**config.mk**
```make
export PLATFORM = asap7
export DESIGN_NAME = memory_stage
export DESIGN_NICKNAME = d
export VERILOG_FILES = /design/src/rtl/cpu_pkg.sv /design/src/rtl/branch_resolve.sv /design/src/rtl/memory_stage.sv
export SDC_FILE = /design/constraint.sdc
export NUM_CORES = 1
export LEC_CHECK = 0
export ABC_CLOCK_PERIOD_IN_PS = 740
export BUFFER_PORTS_ARGS = -buffer_cell BUFx3_ASAP7_75t_R
export CELL_PAD_IN_SITES_DETAIL_PLACEMENT = 1
export CELL_PAD_IN_SITES_GLOBAL_PLACEMENT = 1
export CORE_ASPECT_RATIO = 0.8
export CORE_MARGIN = 0.5
export CORE_UTILIZATION = 35
export CORNER = TC
export DETAILED_ROUTE_END_ITERATION = 10
export GPL_ROUTABILITY_DRIVEN = 0
export MAX_ROUTING_LAYER = M5
export PLACE_DENSITY_LB_ADDON = 0.1
export SYNTH_ARGS = -nofsm -noshare
export SYNTH_HDL_FRONTEND = slang
export SYNTH_SLANG_ARGS = --single-unit
```
**constraint.sdc**
```tcl
# times in ps, capacitances in fF
create_clock -name clk -period 740 [get_ports clk]
set_clock_uncertainty 20 [all_clocks]
set_input_delay 37 -clock clk [delete_from_list [all_inputs] [get_ports clk]]
set_output_delay 37 -clock clk [all_outputs]
set_load 5 [all_outputs]
```
**src/rtl/cpu_pkg.sv**
```systemverilog
// Shared CPU definitions: opcode constants, the memory-stage FSM state type,
// and opcode classification helpers.
package cpu_pkg;

   localparam int DATA_W = 16;

   typedef logic [4:0] opcode_t;

   localparam opcode_t OP_LOAD  = 5'h10;
   localparam opcode_t OP_STORE = 5'h11;
   localparam opcode_t OP_BEQ   = 5'h18;
   localparam opcode_t OP_BGT   = 5'h19;
   localparam opcode_t OP_BLT   = 5'h1A;
   localparam opcode_t OP_JMP   = 5'h1B;

   typedef enum logic {
      IDLE   = 1'b0,
      ACCESS = 1'b1
   } mem_state_t;

   function automatic logic is_mem_op(input opcode_t op);
      return (op == OP_LOAD) || (op == OP_STORE);
   endfunction

   function automatic logic is_branch_op(input opcode_t op);
      return (op == OP_BEQ) || (op == OP_BGT) || (op == OP_BLT) || (op == OP_JMP);
   endfunction

endpackage

```
**src/rtl/branch_resolve.sv**
```systemverilog
// Combinational branch condition: decides whether a branch opcode is taken
// from the Execute flags. Non-branch opcodes are never taken.
module branch_resolve
   import cpu_pkg::*;
(
   input  opcode_t opcode,
   input  logic    zf,
   input  logic    gf,
   input  logic    lf,
   output logic    taken
);

   // NOTE: every always_comb output gets a default first so no path can infer a latch.
   always_comb begin
      taken = 1'b0;
      case (opcode)
         OP_BEQ:  taken = zf;
         OP_BGT:  taken = gf;
         OP_BLT:  taken = lf;
         OP_JMP:  taken = 1'b1;
         default: taken = 1'b0;
      endcase
   end

endmodule

```
**src/rtl/memory_stage.sv**
```systemverilog
// MEM pipeline stage: passes ALU/branch results to writeback in one cycle and
// runs load/store bus accesses with an ack timeout and a sticky error flag.
module memory_stage
   import cpu_pkg::*;
#(
   parameter int TIMEOUT_CYCLES = 15
)
(
   input  logic              clk,
   input  logic              reset,
   input  logic              valid_in,
   input  logic [4:0]        control_in,
   input  logic [4:0]        dest_index_in,
   input  logic              dest_we_in,
   input  logic [DATA_W-1:0] result_in,
   input  logic [DATA_W-1:0] store_data,
   input  logic [DATA_W-1:0] target_in,
   input  logic              zf,
   input  logic              gf,
   input  logic              lf,
   output logic              mem_req,
   output logic              mem_we,
   output logic [DATA_W-1:0] mem_addr,
   output logic [DATA_W-1:0] mem_wdata,
   input  logic [DATA_W-1:0] mem_rdata,
   input  logic              mem_ack,
   output logic              stall,
   output logic              branch_taken,
   output logic [DATA_W-1:0] branch_target,
   output logic              wb_valid,
   output logic [4:0]        wb_control,
   output logic [4:0]        wb_dest_index,
   output logic              wb_we,
   output logic [DATA_W-1:0] wb_data,
   output logic              mem_timeout
);

   mem_state_t state, next_state;

   logic [3:0] wait_cnt;
   logic [4:0] wait_next;
   opcode_t    ctrl_q;
   logic [4:0] dest_q;
   logic       we_q;

   logic accept_mem, accept_other, ack_done, timed_out, taken;

   branch_resolve u_branch_resolve (
      .opcode (control_in),
      .zf     (zf),
      .gf     (gf),
      .lf     (lf),
      .taken  (taken)
   );

   // Compared one bit wider so the final increment is seen before the 4-bit counter wraps.
   assign wait_next = {1'b0, wait_cnt} + 5'd1;

   always_comb begin
      next_state   = state;
      accept_mem   = 1'b0;
      accept_other = 1'b0;
      ack_done     = 1'b0;
      timed_out    = 1'b0;
      stall        = 1'b0;
      case (state)
         IDLE: begin
            if (valid_in) begin
               if (is_mem_op(control_in)) begin
                  accept_mem = 1'b1;
                  stall      = 1'b1;
                  next_state = ACCESS;
               end else begin
                  accept_other = 1'b1;
               end
            end
         end
         ACCESS: begin
            if (mem_ack) begin
               ack_done   = 1'b1;
               next_state = IDLE;
            end else begin
               stall = 1'b1;
               if (wait_next == 5'(TIMEOUT_CYCLES)) begin
                  timed_out  = 1'b1;
                  next_state = IDLE;
               end
            end
         end
         default: next_state = IDLE;
      endcase
      if (reset) stall = 1'b0;
   end

   // NOTE: sequential state uses non-blocking assignments so every register samples pre-edge values.
   always_ff @(posedge clk) begin
      if (reset) state <= IDLE;
      else       state <= next_state;
   end

   always_ff @(posedge clk) begin
      if (reset) begin
         mem_req       <= 1'b0;
         mem_we        <= 1'b0;
         mem_addr      <= '0;
         mem_wdata     <= '0;
         branch_taken  <= 1'b0;
         branch_target <= '0;
         wb_valid      <= 1'b0;
         wb_control    <= '0;
         wb_dest_index <= '0;
         wb_we         <= 1'b0;
         wb_data       <= '0;
         mem_timeout   <= 1'b0;
         wait_cnt      <= '0;
         ctrl_q        <= '0;
         dest_q        <= '0;
         we_q          <= 1'b0;
      end else begin
         wb_valid     <= 1'b0;
         branch_taken <= 1'b0;

         if (accept_other) begin
            wb_valid      <= 1'b1;
            wb_control    <= control_in;
            wb_dest_index <= dest_index_in;
            wb_data       <= result_in;
            wb_we         <= dest_we_in && !is_branch_op(control_in);
            if (is_branch_op(control_in)) begin
               branch_taken  <= taken;
               branch_target <= target_in;
            end
         end

         if (accept_mem) begin
            mem_req   <= 1'b1;
            mem_we    <= (control_in == OP_STORE);
            mem_addr  <= result_in;
            mem_wdata <= store_data;
            ctrl_q    <= control_in;
            dest_q    <= dest_index_in;
            we_q      <= dest_we_in;
            wait_cnt  <= '0;
         end

         if (ack_done) begin
            mem_req       <= 1'b0;
            mem_we        <= 1'b0;
            wb_valid      <= 1'b1;
            wb_control    <= ctrl_q;
            wb_dest_index <= dest_q;
            if (ctrl_q == OP_LOAD) begin
               wb_data <= mem_rdata;
               wb_we   <= we_q;
            end else begin
               wb_we <= 1'b0;
            end
         end else if (timed_out) begin
            mem_req       <= 1'b0;
            mem_we        <= 1'b0;
            mem_timeout   <= 1'b1;
            wb_valid      <= 1'b1;
            wb_control    <= ctrl_q;
            wb_dest_index <= dest_q;
            wb_we         <= 1'b0;
            wb_data       <= '0;
         end else if (state == ACCESS) begin
            wait_cnt <= wait_next[3:0];
         end
      end
   end

endmodule

```
**asap7_excerpts/config.mk**
```make
# Some lines of asap7/config.mk
# A value set with ?= is a default, which the design's own settings replace.
export DONT_USE_CELLS          = *x1p*_ASAP7* *xp*_ASAP7*
export DONT_USE_CELLS          += SDF* ICG*
export IO_PLACER_H             ?= M4
export IO_PLACER_V             ?= M5
export PLACE_DENSITY ?= 0.60
export MIN_ROUTING_LAYER       ?= M2
export MIN_CLK_ROUTING_LAYER   ?= M4
export MAX_ROUTING_LAYER       ?= M7
```
**asap7_excerpts/tech.lef**
```lef
# Some lines of asap7/lef/asap7_tech_1x_201209.lef
LAYER M2
  TYPE ROUTING ;
  DIRECTION HORIZONTAL ;
  WIDTH 0.018 ;
  PITCH 0.045 0.036 ;
END M2
LAYER M3
  TYPE ROUTING ;
  DIRECTION VERTICAL ;
  PITCH 0.036 ;
  WIDTH 0.018 ;
END M3
LAYER M4
  TYPE ROUTING ;
  DIRECTION HORIZONTAL ;
  PITCH 0.048 ;
  WIDTH 0.024 ;
END M4
LAYER M5
  TYPE ROUTING ;
  DIRECTION VERTICAL ;
  PITCH 0.048 ;
  WIDTH 0.024 ;
END M5
LAYER M6
  TYPE ROUTING ;
  DIRECTION HORIZONTAL ;
  PITCH 0.064 ;
  WIDTH 0.032 ;
END M6
LAYER M7
  TYPE ROUTING ;
  DIRECTION VERTICAL ;
  PITCH 0.064 ;
  WIDTH 0.032 ;
  TYPE ROUTING ;
  DIRECTION VERTICAL ;
END M7
# Some lines of asap7/lef/asap7sc7p5t_28_R_1x_220121a.lef
SITE asap7sc7p5t
  CLASS CORE ;
  SIZE 0.054 BY 0.270 ;
END asap7sc7p5t
```
**asap7_excerpts/setRC.tcl**
```tcl
# Some lines of asap7/setRC.tcl
# kohm/um and fF/um, for estimates until the routed wires are extracted.
set_layer_rc -layer M2 -resistance 4.62311E-02 -capacitance 1.84542E-01
set_layer_rc -layer M3 -resistance 3.63251E-02 -capacitance 1.53955E-01
set_layer_rc -layer M4 -resistance 2.03083E-02 -capacitance 1.89434E-01
set_layer_rc -layer M5 -resistance 1.93005E-02 -capacitance 1.71593E-01
set_layer_rc -layer M6 -resistance 1.18619E-02 -capacitance 1.76146E-01
set_layer_rc -layer M7 -resistance 1.25311E-02 -capacitance 1.47030E-01
set_wire_rc -signal -resistance 3.23151E-02 -capacitance 1.73323E-01
set_wire_rc -clock -resistance 5.13971E-02 -capacitance 1.44549E-01
```
**asap7_excerpts/cells.lib**
```liberty
/* An excerpt, not the whole library; the values are those that the flow read. Cells: for some kinds
   of gate, the type with the most instances after synthesis (run 1). It also covers part of the
   worst setup path after synthesis (run 1). Delay tables are given for some arcs of that path, cut
   to the rows and columns near its slews and loads. Further tables are examples, with their first
   few index points only. Units and nominal conditions, the same in each file, are given once. Other
   cells, attributes and tables are omitted. */
/* asap7/lib/NLDM/asap7sc7p5t_INVBUF_RVT_TT_nldm_220122.lib.gz */
library (asap7sc7p5t_INVBUF_RVT_TT_nldm_211120) {
  delay_model : table_lookup;
  capacitive_load_unit (1,ff);
  leakage_power_unit : "1pW";
  time_unit : "1ps";
  voltage_unit : "1V";
  input_threshold_pct_fall : 50;
  input_threshold_pct_rise : 50;
  nom_temperature : 25;
  nom_voltage : 0.7;
  output_threshold_pct_fall : 50;
  output_threshold_pct_rise : 50;
  slew_lower_threshold_pct_fall : 10;
  slew_lower_threshold_pct_rise : 10;
  slew_upper_threshold_pct_fall : 90;
  slew_upper_threshold_pct_rise : 90;
  operating_conditions (PVT_0P7V_25C) {
    process : 1;
    temperature : 25;
    voltage : 0.7;
  }
  lu_table_template (delay_template_7x7_x1) {
    variable_1 : input_net_transition;
    variable_2 : total_output_net_capacitance;
  }
  cell (BUFx6f_ASAP7_75t_R) {
    area : 0.1458;
    pin (Y) {
      direction : output;
      function : "A";
      timing () {
        related_pin : "A";
        timing_sense : positive_unate;
        timing_type : combinational;
        cell_rise (delay_template_7x7_x1) {
          index_1 ("20, 40");
          index_2 ("2.88, 5.76, 11.52");
          values ( \
            "19.7255, 22.1322, 26.3731", \
            "24.7103, 27.1907, 31.4782" \
          );
        }
        cell_fall (delay_template_7x7_x1) {
          index_1 ("10, 20, 40");
          index_2 ("5.76, 11.52");
          values ( \
            "19.9362, 23.7036", \
            "23.4789, 27.2467", \
            "29.6023, 33.501" \
          );
        }
      }
    }
    pin (A) {
      direction : input;
      capacitance : 1.20287;
      rise_capacitance : 1.20169;
      fall_capacitance : 1.20287;
    }
  }
  cell (INVx1_ASAP7_75t_R) {
    area : 0.04374;
    leakage_power () {
      value : 51.1588;
    }
    pin (Y) {
      direction : output;
      function : "!A";
    }
    pin (A) {
      direction : input;
      capacitance : 0.619928;
      rise_capacitance : 0.619928;
      fall_capacitance : 0.619647;
    }
  }
}
/* asap7/lib/NLDM/asap7sc7p5t_OA_RVT_TT_nldm_211120.lib.gz */
library (asap7sc7p5t_OA_RVT_TT_nldm_211120) {
  power_lut_template (power_template_7x7_x1) {
    variable_1 : input_transition_time;
    variable_2 : total_output_net_capacitance;
  }
  cell (OA211x2_ASAP7_75t_R) {
    area : 0.11664;
    leakage_power () {
      value : 158.446;
    }
    pin (Y) {
      direction : output;
      function : "(A1 * B * C) + (A2 * B * C)";
      internal_power () {
        related_pin : "C";
        when : "(!A1 * A2 * B)";
        rise_power (power_template_7x7_x1) {
          index_1 ("5, 10, 20");
          index_2 ("1.44, 2.88");
          values ( \
            "0.182451, 0.188444", \
            "0.18054, 0.186668", \
            "0.179179, 0.184837" \
          );
        }
      }
    }
    pin (A1) {
      direction : input;
      capacitance : 0.488092;
      rise_capacitance : 0.483123;
      fall_capacitance : 0.488092;
    }
    pin (A2) {
      direction : input;
      capacitance : 0.516908;
      rise_capacitance : 0.516651;
      fall_capacitance : 0.516908;
    }
    pin (B) {
      direction : input;
      capacitance : 0.393812;
      rise_capacitance : 0.393812;
      fall_capacitance : 0.387549;
    }
    pin (C) {
      direction : input;
      capacitance : 0.404454;
      rise_capacitance : 0.404454;
      fall_capacitance : 0.395856;
    }
  }
}
/* asap7/lib/NLDM/asap7sc7p5t_SEQ_RVT_TT_nldm_220123.lib */
library (asap7sc7p5t_SEQ_RVT_TT_nldm_220123) {
  lu_table_template (delay_template_7x7) {
    variable_1 : input_net_transition;
    variable_2 : total_output_net_capacitance;
  }
  power_lut_template (passive_power_template_7x1) {
    variable_1 : input_transition_time;
  }
  cell (DFFHQNx1_ASAP7_75t_R) {
    area : 0.2916;
    leakage_power () {
      value : 229.737;
    }
    pin (QN) {
      direction : output;
      function : "IQN";
      timing () {
        related_pin : "CLK";
        timing_sense : non_unate;
        timing_type : rising_edge;
        cell_rise (delay_template_7x7) {
          index_1 ("5, 10");
          index_2 ("0.72, 1.44");
          values ( \
            "46.8856, 51.7585", \
            "48.6113, 53.4897" \
          );
        }
      }
    }
    pin (CLK) {
      direction : input;
      capacitance : 0.474736;
      rise_capacitance : 0.474467;
      fall_capacitance : 0.474736;
      internal_power () {
        when : "(!D * !QN)";
        fall_power (passive_power_template_7x1) {
          index_1 ("5, 10");
          values ( \
            "0.573837, 0.570405" \
          );
        }
      }
    }
    pin (D) {
      direction : input;
      capacitance : 0.558822;
      rise_capacitance : 0.558822;
      fall_capacitance : 0.555706;
    }
    ff (IQN,IQNN) {
      clocked_on : "CLK";
      next_state : "!D";
    }
  }
}
/* asap7/lib/NLDM/asap7sc7p5t_SIMPLE_RVT_TT_nldm_211120.lib.gz */
library (asap7sc7p5t_SIMPLE_RVT_TT_nldm_211120) {
  lu_table_template (delay_template_7x7_x1) {
    variable_1 : input_net_transition;
    variable_2 : total_output_net_capacitance;
  }
  cell (AND2x2_ASAP7_75t_R) {
    area : 0.08748;
    pin (Y) {
      direction : output;
      function : "(A * B)";
      timing () {
        related_pin : "A";
        timing_sense : positive_unate;
        timing_type : combinational;
        cell_fall (delay_template_7x7_x1) {
          index_1 ("10, 20");
          index_2 ("1.44, 2.88, 5.76");
          values ( \
            "21.725, 24.9537, 30.1952", \
            "25.4196, 28.5315, 33.8085" \
          );
        }
      }
    }
    pin (A) {
      direction : input;
      capacitance : 0.483326;
      rise_capacitance : 0.483326;
      fall_capacitance : 0.470103;
    }
    pin (B) {
      direction : input;
      capacitance : 0.526322;
      rise_capacitance : 0.526025;
      fall_capacitance : 0.526322;
    }
  }
  cell (NAND2x1_ASAP7_75t_R) {
    area : 0.08748;
    pin (Y) {
      direction : output;
      function : "(!A) + (!B)";
      timing () {
        related_pin : "A";
        timing_sense : negative_unate;
        timing_type : combinational;
        cell_fall (delay_template_7x7_x1) {
          index_1 ("10, 20");
          index_2 ("1.44, 2.88");
          values ( \
            "10.9406, 15.108", \
            "13.1409, 17.5877" \
          );
        }
      }
    }
    pin (A) {
      direction : input;
      capacitance : 0.990183;
      rise_capacitance : 0.990183;
      fall_capacitance : 0.953971;
    }
    pin (B) {
      direction : input;
      capacitance : 0.990331;
      rise_capacitance : 0.988843;
      fall_capacitance : 0.990331;
    }
  }
  cell (NOR2x1_ASAP7_75t_R) {
    area : 0.08748;
    pin (Y) {
      direction : output;
      function : "(!A * !B)";
      timing () {
        related_pin : "B";
        timing_sense : negative_unate;
        timing_type : combinational;
        cell_rise (delay_template_7x7_x1) {
          index_1 ("5, 10, 20, 40");
          index_2 ("2.88, 5.76, 11.52");
          values ( \
            "16.8677, 28.0452, 50.4656", \
            "18.3724, 29.6078, 52.0548", \
            "21.623, 32.8967, 55.2697", \
            "27.8606, 39.4473, 61.8779" \
          );
        }
      }
    }
    pin (A) {
      direction : input;
      capacitance : 1.00136;
      rise_capacitance : 0.963743;
      fall_capacitance : 1.00136;
    }
    pin (B) {
      direction : input;
      capacitance : 1.01718;
      rise_capacitance : 1.01718;
      fall_capacitance : 1.01471;
    }
  }
  cell (OR2x2_ASAP7_75t_R) {
    area : 0.08748;
    leakage_power () {
      value : 150.186;
    }
    pin (Y) {
      direction : output;
      function : "(A) + (B)";
    }
    pin (A) {
      direction : input;
      capacitance : 0.506717;
      rise_capacitance : 0.495458;
      fall_capacitance : 0.506717;
    }
    pin (B) {
      direction : input;
      capacitance : 0.520764;
      rise_capacitance : 0.520764;
      fall_capacitance : 0.519559;
    }
  }
  cell (OR4x1_ASAP7_75t_R) {
    area : 0.10206;
    pin (Y) {
      direction : output;
      function : "(A) + (B) + (C) + (D)";
      timing () {
        related_pin : "C";
        timing_sense : positive_unate;
        timing_type : combinational;
        cell_fall (delay_template_7x7_x1) {
          index_1 ("10, 20");
          index_2 ("0.72, 1.44");
          values ( \
            "37.0221, 41.0928", \
            "39.0437, 43.1296" \
          );
        }
      }
    }
    pin (A) {
      direction : input;
      capacitance : 0.596175;
      rise_capacitance : 0.596175;
      fall_capacitance : 0.592498;
    }
    pin (B) {
      direction : input;
      capacitance : 0.551855;
      rise_capacitance : 0.541074;
      fall_capacitance : 0.551855;
    }
    pin (C) {
      direction : input;
      capacitance : 0.547777;
      rise_capacitance : 0.537029;
      fall_capacitance : 0.547777;
    }
    pin (D) {
      direction : input;
      capacitance : 0.567232;
      rise_capacitance : 0.554792;
      fall_capacitance : 0.567232;
    }
  }
}
```
**Cells and area after synthesis (run 1), for the excerpt's cell types**

Instances and area:

| cell type | count | area (um^2) |
|---|---|---|
| INVx1 | 99 | 4.330 |
| DFFHQNx1 | 96 | 27.994 |
| OA211x2 | 68 | 7.932 |
| OR2x2 | 59 | 5.161 |
| NAND2x1 | 41 | 3.587 |
| AND2x2 | 10 | 0.875 |
| NOR2x1 | 9 | 0.787 |
| BUFx6f | 7 | 1.021 |
| OR4x1 | 4 | 0.408 |
| other types (20) | 91 | 9.842 |
| all cells | 484 | 61.936 |

**Slew, load and delay along the worst setup path after synthesis (run 1)**

No wires, ideal clock.

- Kind: register -> output
- Launch clock arrival: 0.0 ps

Arcs:

| cell type | pins | edges | input slew (ps) | output load (fF) | arc delay (ps) |
|---|---|---|---|---|---|
| DFFHQNx1 | CLK to QN | rise to rise | 0.0 | 1.20 | 48.4 |
| BUFx6f | A to Y | rise to rise | 22.5 | 4.61 | 21.8 |
| NAND2x1 | A to Y | rise to fall | 11.4 | 2.57 | 14.6 |
| OR4x1 | C to Y | fall to fall | 19.3 | 1.20 | 41.6 |
| BUFx6f | A to Y | fall to fall | 17.5 | 7.73 | 23.9 |
| BUFx4f | A to Y | fall to fall | 13.6 | 6.19 | 24.0 |
| AND2x2 | A to Y | fall to fall | 15.0 | 1.50 | 23.7 |
| NOR2x1 | B to Y | fall to rise | 10.2 | 5.00 | 26.7 |

- Arrival time: 224.7 ps
- Data required time: 683.0 ps
- Path slack: 458.3 ps

==> results of run 1 <==
critical path, stage by stage (launching register included):
cell,delay [ps]
DFFHQNx1,107
NAND2x1,32
OR4x1,42
BUFx3,51
AND2x2,44
NOR2x1,10
BUFx3,23
cells in the final DEF (no fill, tap or decap), drive strengths merged:
cell type and n:
OA222 1, AO21 4, AOI21 2, AND4 2, AO32 17, INV 102
AO222 3, AND2 10, OA21 8, OAI22 1, DFFHQN 96, AOI211 1
AO31 2, AO22 5, OR3 8, OA211 68, AND3 8, OR4 4
OR2 59, OR5 1, BUF 304, NAND2 41, NOR2 9, OA31 3
layer usage:
layer | vias to the layer above | GRT usage (%) | part of all wire [%]
M4 | 104 | 3.99 | 9.1
M1 | 2136 | - | -
M6 | 0 | - | 0
M3 | 268 | 18.6 | 45
M5 | 0 | 2.83 | 5.0
M7 | - | - | 0
M2 | 2743 | 22.4 | 41
cell usage after synthesis, types with 2 or more instances:
| cell | number |
|---|---|
| OA211x2 | 68 |
| AOI21x1 | 2 |
| OR2x2 | 59 |
| BUFx2 | 22 |
| AO21x1 | 4 |
| INVx1 | 99 |
| OA21x2 | 8 |
| OR4x1 | 4 |
| AO222x2 | 3 |
| NOR2x1 | 9 |
| AO32x1 | 15 |
| OR3x1 | 8 |
| BUFx6f | 7 |
| AO31x2 | 2 |
| AO32x2 | 2 |
| OA31x2 | 3 |
| AO22x1 | 5 |
| AND2x2 | 10 |
| BUFx3 | 2 |
| AND3x1 | 7 |
| DFFHQNx1 | 96 |
| AND4x1 | 2 |
| NAND2x1 | 41 |
cells by family (layout without fill, tap and decap cells):
kind of cell	after synthesis	after routing	synth area share (%)
simple gates	142	142	20.3
flops	96	96	45.2
compound gates	115	115	22.8
buf+inv	131	406	11.7
state kept, by name, indices dropped and copies added (netlist names):
register and flops:
wb_dest_index 5, we_q 1, wb_data 16, mem_addr 16
ctrl_q 5, dest_q 5, mem_req 1, wb_control 5
state 1, wait_cnt 4, wb_valid 1, branch_target 16
mem_timeout 1, branch_taken 1, wb_we 1, mem_we 1
mem_wdata 16
layout make-up:
| class | instances | share of cell area [%] |
|---|---|---|
| clock inverters | 3 | 0.319 |
| multi-input cells | 257 | 30.7 |
| repair buffers | 291 | 27.2 |
| well taps | 86 | 2.89 |
| clock buffers | 13 | 1.69 |
| flip-flops and latches | 96 | 32.2 |
| inverters | 99 | 5.00 |
path summary, 6_finish.rpt:
| kind | start | endpoint | cells past startpoint |
|---|---|---|---|
| hold reg to reg | mem_timeout$_SDFFE_PP0P_ | mem_timeout$_SDFFE_PP0P_ | 1 |
| setup reg to reg | state$_SDFF_PP0_ | wb_data[0]$_SDFF_PP0_ | 5 |
| hold / removal | result_in[13] | mem_addr[13]$_SDFFE_PP0P_ | 3 |
| setup / recovery | state$_SDFF_PP0_ | stall | 6 |
metrics by stage:
stage,power [uW],instance area (um2),instances,setup WS (ps),utilization (%)
floorplan,202,61.9,484,458,-
global placement,222,76.0,703,371,44.2
detailed placement,223,76.0,703,364,44.2
CTS,320,86.3,836,296,50.2
global route,328,86.9,845,280,50.6
finish,319,86.9,845,302,50.6
timing repair:
| item | 4_1_cts | 5_1_grt |
|---|---|---|
| resized for setup | 0 | 0 |
| endpoints found under the hold margin | 70 | 9 |
| hold buffers | 117 | 9 |
power by group through the flow:
stage | combinational (uW) | sequential [uW] | clock, uW
CTS | 64.9 | 163 | 92.9
finish | 65.6 | 163 | 90.6
global placement | 53.3 | 169 | 0
floorplan | 33.0 | 169 | 0
global route | 68.6 | 163 | 97.0
detailed placement | 53.6 | 169 | 0
==> results.json, run 1 <==
{
  "synth.largest_area_cell": "DFFHQNx1",
  "seq_power_share_pct": 51.0,
  "r2r_setup_slack_ps": 343,
  "ys_ff_latch": 96,
  "period_share_pct": 59.2,
  "dr.pass1.iters": 4,
  "drv_slew": 0,
  "rsz0062_at_grt": "false",
  "coreArea_um2": 172,
  "ant_nets": 0,
  "required_ps": 683,
  "yosysUniqueCellTypes": 29,
  "worstMarginPinSlew_ps": 244,
  "path_class": "register to output pin",
  "grt_overflow": 0,
  "clockPowerShare_pct": 28.4,
  "grt_max_degree": 77,
  "htreeDepth": 3,
  "synth_fp_nets": 566,
  "diodes": 0,
  "rows": 43,
  "wl_m4_um": 147,
  "regArea_um2": 28.0,
  "combPwrFrac_pct": 20.6,
  "power.net_switching_uw": 85.6,
  "post-route-min-period_ps": 438,
  "leakagePower_uw": 0.0874,
  "vias": 5251,
  "relSlewSlack_pct": 23.8,
  "fin_nets": 836,
  "clock_latency_ps": 66,
  "synth_area_leaders": "DFFHQNx1, OA211x2, OR2x2",
  "syn_area_per_cell_um2": 0.128,
  "die_x_um": 15.9,
  "sw_frac_of_total_pct": 26.8,
  "routedLengthm2_um": 659,
  "syn_area_um2": 61.9,
  "hold_path_class": "input port to register",
  "numCtsBuffers": 9,
  "ir_worst_vdd_mv": 1.57,
  "die_y_um": 12.9,
  "io_pins": 163,
  "clk_pin_slew_ps": 27,
  "synth-async-reset-ratio_pct": 0,
  "fmax_mhz": 2280,
  "startpoint_type": "register",
  "viasPerCell": 6.21,
  "hold_viol_final": 0,
  "grtUsageTotal_pct": 12.7,
  "synth-seq-area-share_pct": 45.2,
  "power_density_mw_per_mm2": 3670,
  "start_util_pct": 36.1,
  "yosysTopAreaCellShare_pct": 45.2,
  "wl_per_cell_um": 1.91,
  "io_buffers": 162,
  "wirelength_mm": 1.62,
  "drive_above_1_share_pct": 61.3,
  "status": "finished clean",
  "clock_sinks": 96,
  "crit_fanout": 46,
  "hpwl_mm": 1.03,
  "setup_violations": 0,
  "wl_m3_um": 729,
  "dominantRegCellSynth": "DFFHQNx1",
  "p_int_uw": 233,
  "cts_buffer_depth": 2,
  "drt_iter0_drc": 107,
  "yosysWarnings": 1,
  "holdWs_ps": 4.61,
  "drc_errors": 0,
  "multi_input_area_um2": 26.7,
  "grt_pass1_wl_mm": 2.53,
  "fp.dieArea_um2": 205,
  "cts_tree": "built",
  "synthCells": 484,
  "fillCellCount": 1260,
  "grt_pass1_vias": 5257,
  "cts_setup_buffers": 0,
  "timing.setup.tns_ps": 0,
  "maxCapViolCount": 0,
  "syn2layout_area_growth_pct": 40.3,
  "critPathArrivalTime_ps": 381,
  "crit_path_end_kind": "output pin",
  "cts_root_buffer": "BUFx4"
}
No activity file was read; power rests on OpenSTA's default activity.
==> run 2: changes to the inputs <==
--- a/config.mk
+++ b/config.mk
@@ -5,7 +5,7 @@
 export SDC_FILE = /design/constraint.sdc
 export NUM_CORES = 1
 export LEC_CHECK = 0
-export ABC_CLOCK_PERIOD_IN_PS = 740
+export ABC_CLOCK_PERIOD_IN_PS = 418
 export BUFFER_PORTS_ARGS = -buffer_cell BUFx3_ASAP7_75t_R
 export CELL_PAD_IN_SITES_DETAIL_PLACEMENT = 1
 export CELL_PAD_IN_SITES_GLOBAL_PLACEMENT = 1
==> constraint.sdc (replaced) <==
# times in ps, capacitances in fF
create_clock -name clk -period 418 [get_ports clk]
set_clock_uncertainty 20 [all_clocks]
set_input_delay 20.9 -clock clk [delete_from_list [all_inputs] [get_ports clk]]
set_output_delay 20.9 -clock clk [all_outputs]
set_load 5 [all_outputs]
==> run 2 against run 1 <==
  * Cell count up 9.1%
  * Flip-flop and latch count unchanged
  * Critical path depth down 1
  * Total power up 93%
  * Die area unchanged
  * Via count up 8.5%
  * Count of clock-buffer cells in the layout up 2
  * Clock power up 120%
  * Final area up 7.4%
  * Combinational power up 95%
  * Critical path type unchanged
==> results.json, run 2 (synthesis gave the netlist of run 1 again) <==
{
  "cts_root_buffer": "BUFx4",
  "grt_pass1_wl_mm": 2.64,
  "viasPerCell": 6.18,
  "die_y_um": 12.9,
  "combPwrFrac_pct": 20.8,
  "crit_path_end_kind": "output pin",
  "wirelength_mm": 1.77,
  "relSlewSlack_pct": 54.9,
  "leakagePower_uw": 0.0953,
  "clk_pin_slew_ps": 28,
  "ctsResizeCount": 0,
  "maxCapViolCount": 0,
  "start_util_pct": 36.1,
  "coreArea_um2": 172,
  "fp.dieArea_um2": 205,
  "critPathArrivalTime_ps": 332,
  "drive_above_1_share_pct": 64.8,
  "status": "finished clean",
  "reg2reg_depth": 5,
  "ir_worst_vdd_mv": 3.79,
  "clock_sinks": 96,
  "setup_violations": 0,
  "hpwl_mm": 1.06,
  "final_common_cell": "BUFx2",
  "syn2layout_area_growth_pct": 50.7,
  "die_x_um": 15.9,
  "crit_fanout": 11,
  "grt_pass1_vias": 5556,
  "diodes": 0,
  "seq_power_share_pct": 46.7,
  "worstMarginPinSlew_ps": 144,
  "vias": 5697,
  "path_class": "register to output pin",
  "drv_slew": 0,
  "layout_common_cells": "BUFx2, BUFx3, INVx1",
  "holdPathStages": 5,
  "sw_frac_of_total_pct": 25.3,
  "fmax_mhz": 2680,
  "post-route-min-period_ps": 373,
  "io_pins": 163,
  "hold_path_class": "input port to register",
  "htreeDepth": 3,
  "required_ps": 377,
  "rsz0062_at_grt": "false",
  "rows": 43,
  "grt_max_degree": 66,
  "grt_overflow": 0,
  "holdWs_ps": 3.07,
  "cts_tree": "built",
  "power.net_switching_uw": 156,
  "io_buffers": 162,
  "startpoint_type": "register",
  "fin_nets": 913,
  "grtUsageTotal_pct": 13.1,
  "clockPowerShare_pct": 32.5,
  "dr.pass1.iters": 3,
  "cts_buffer_depth": 2,
  "timing.setup.tns_ps": 0,
  "wl_per_cell_um": 1.92,
  "hold_viol_final": 0,
  "drc_errors": 0,
  "drt_iter0_drc": 160,
  "clock_latency_ps": 66,
  "power_density_mw_per_mm2": 6610,
  "period_share_pct": 89.1,
  "p_int_uw": 460,
  "ant_nets": 0,
  "numCtsBuffers": 9
}
==> run 2: area by class of cell <==
class / instances / area (um2)
Clock inverter: 1 / 0.117
Fill cell: 1317 / 78.5
Sequential cell: 96 / 28.0
Timing Repair Buffer: 368 / 29.4
Inverter: 99 / 4.34
Multi-Input combinational cell: 257 / 26.7
Clock buffer: 15 / 2.26
Tap cell: 86 / 2.51
==> run 2: worst max-delay path, stage by stage (launching register included) <==
cell	delay, ps
DFFHQNx1	87
NAND2x1	27
OR4x1	73
AND2x2	41
NOR2x1	11
BUFx3	24
==> run 2: repair_timing <==
item / in CTS / in global routing
hold buffers: 145 / 55
setup buffers: 0 / 0
hold endpoints to repair: 91 / 45
==> run 2: per-layer routing <==
metal | GRT usage, % | routed length [um] | share of wire, %
M2 | 23.2 | 719 | 41
M3 | 20.0 | 838 | 47
M4 | 3.08 | 133 | 7.5
M5 | 3.05 | 75 | 4.2
M6 | - | 0 | 0
M7 | - | 0 | 0
==> run 2: worst paths after layout <==
| kind | startpoint | to | slack [ps] |
|---|---|---|---|
| worst min-delay path | mem_rdata[1] | wb_data[1]$_SDFF_PP0_ | 3 |
| worst min register to register | ctrl_q[3]$_SDFFE_PP0P_ | ctrl_q[3]$_SDFFE_PP0P_ | 43 |
| worst max register to register | state$_SDFF_PP0_ | wb_data[3]$_SDFF_PP0_ | 74 |
| worst max-delay path | state$_SDFF_PP0_ | stall | 45 |
==> run 2: stage by stage <==
stage | setup slack, ps | cells | total power [uW] | utilization [%] | instance area, um2
after detailed placement | 91.6 | 706 | 395 | 44.4 | 76.4
final | 45.5 | 922 | 617 | 54.3 | 93.3
after global routing | 29.6 | 922 | 634 | 54.3 | 93.3
after floorplan | 150 | 484 | 357 | - | 61.9
after CTS | 42.0 | 867 | 611 | 52.0 | 89.3
after global placement | 98.3 | 706 | 394 | 44.4 | 76.4
==> run 2: power by group through the flow <==
stage,registers [uW],clock network (uW),logic (uW)
after floorplan,299,0,58.3
after global placement,299,0,94.9
after detailed placement,299,0,95.3
after CTS,288,205,118
after global routing,288,212,134
final,288,201,128
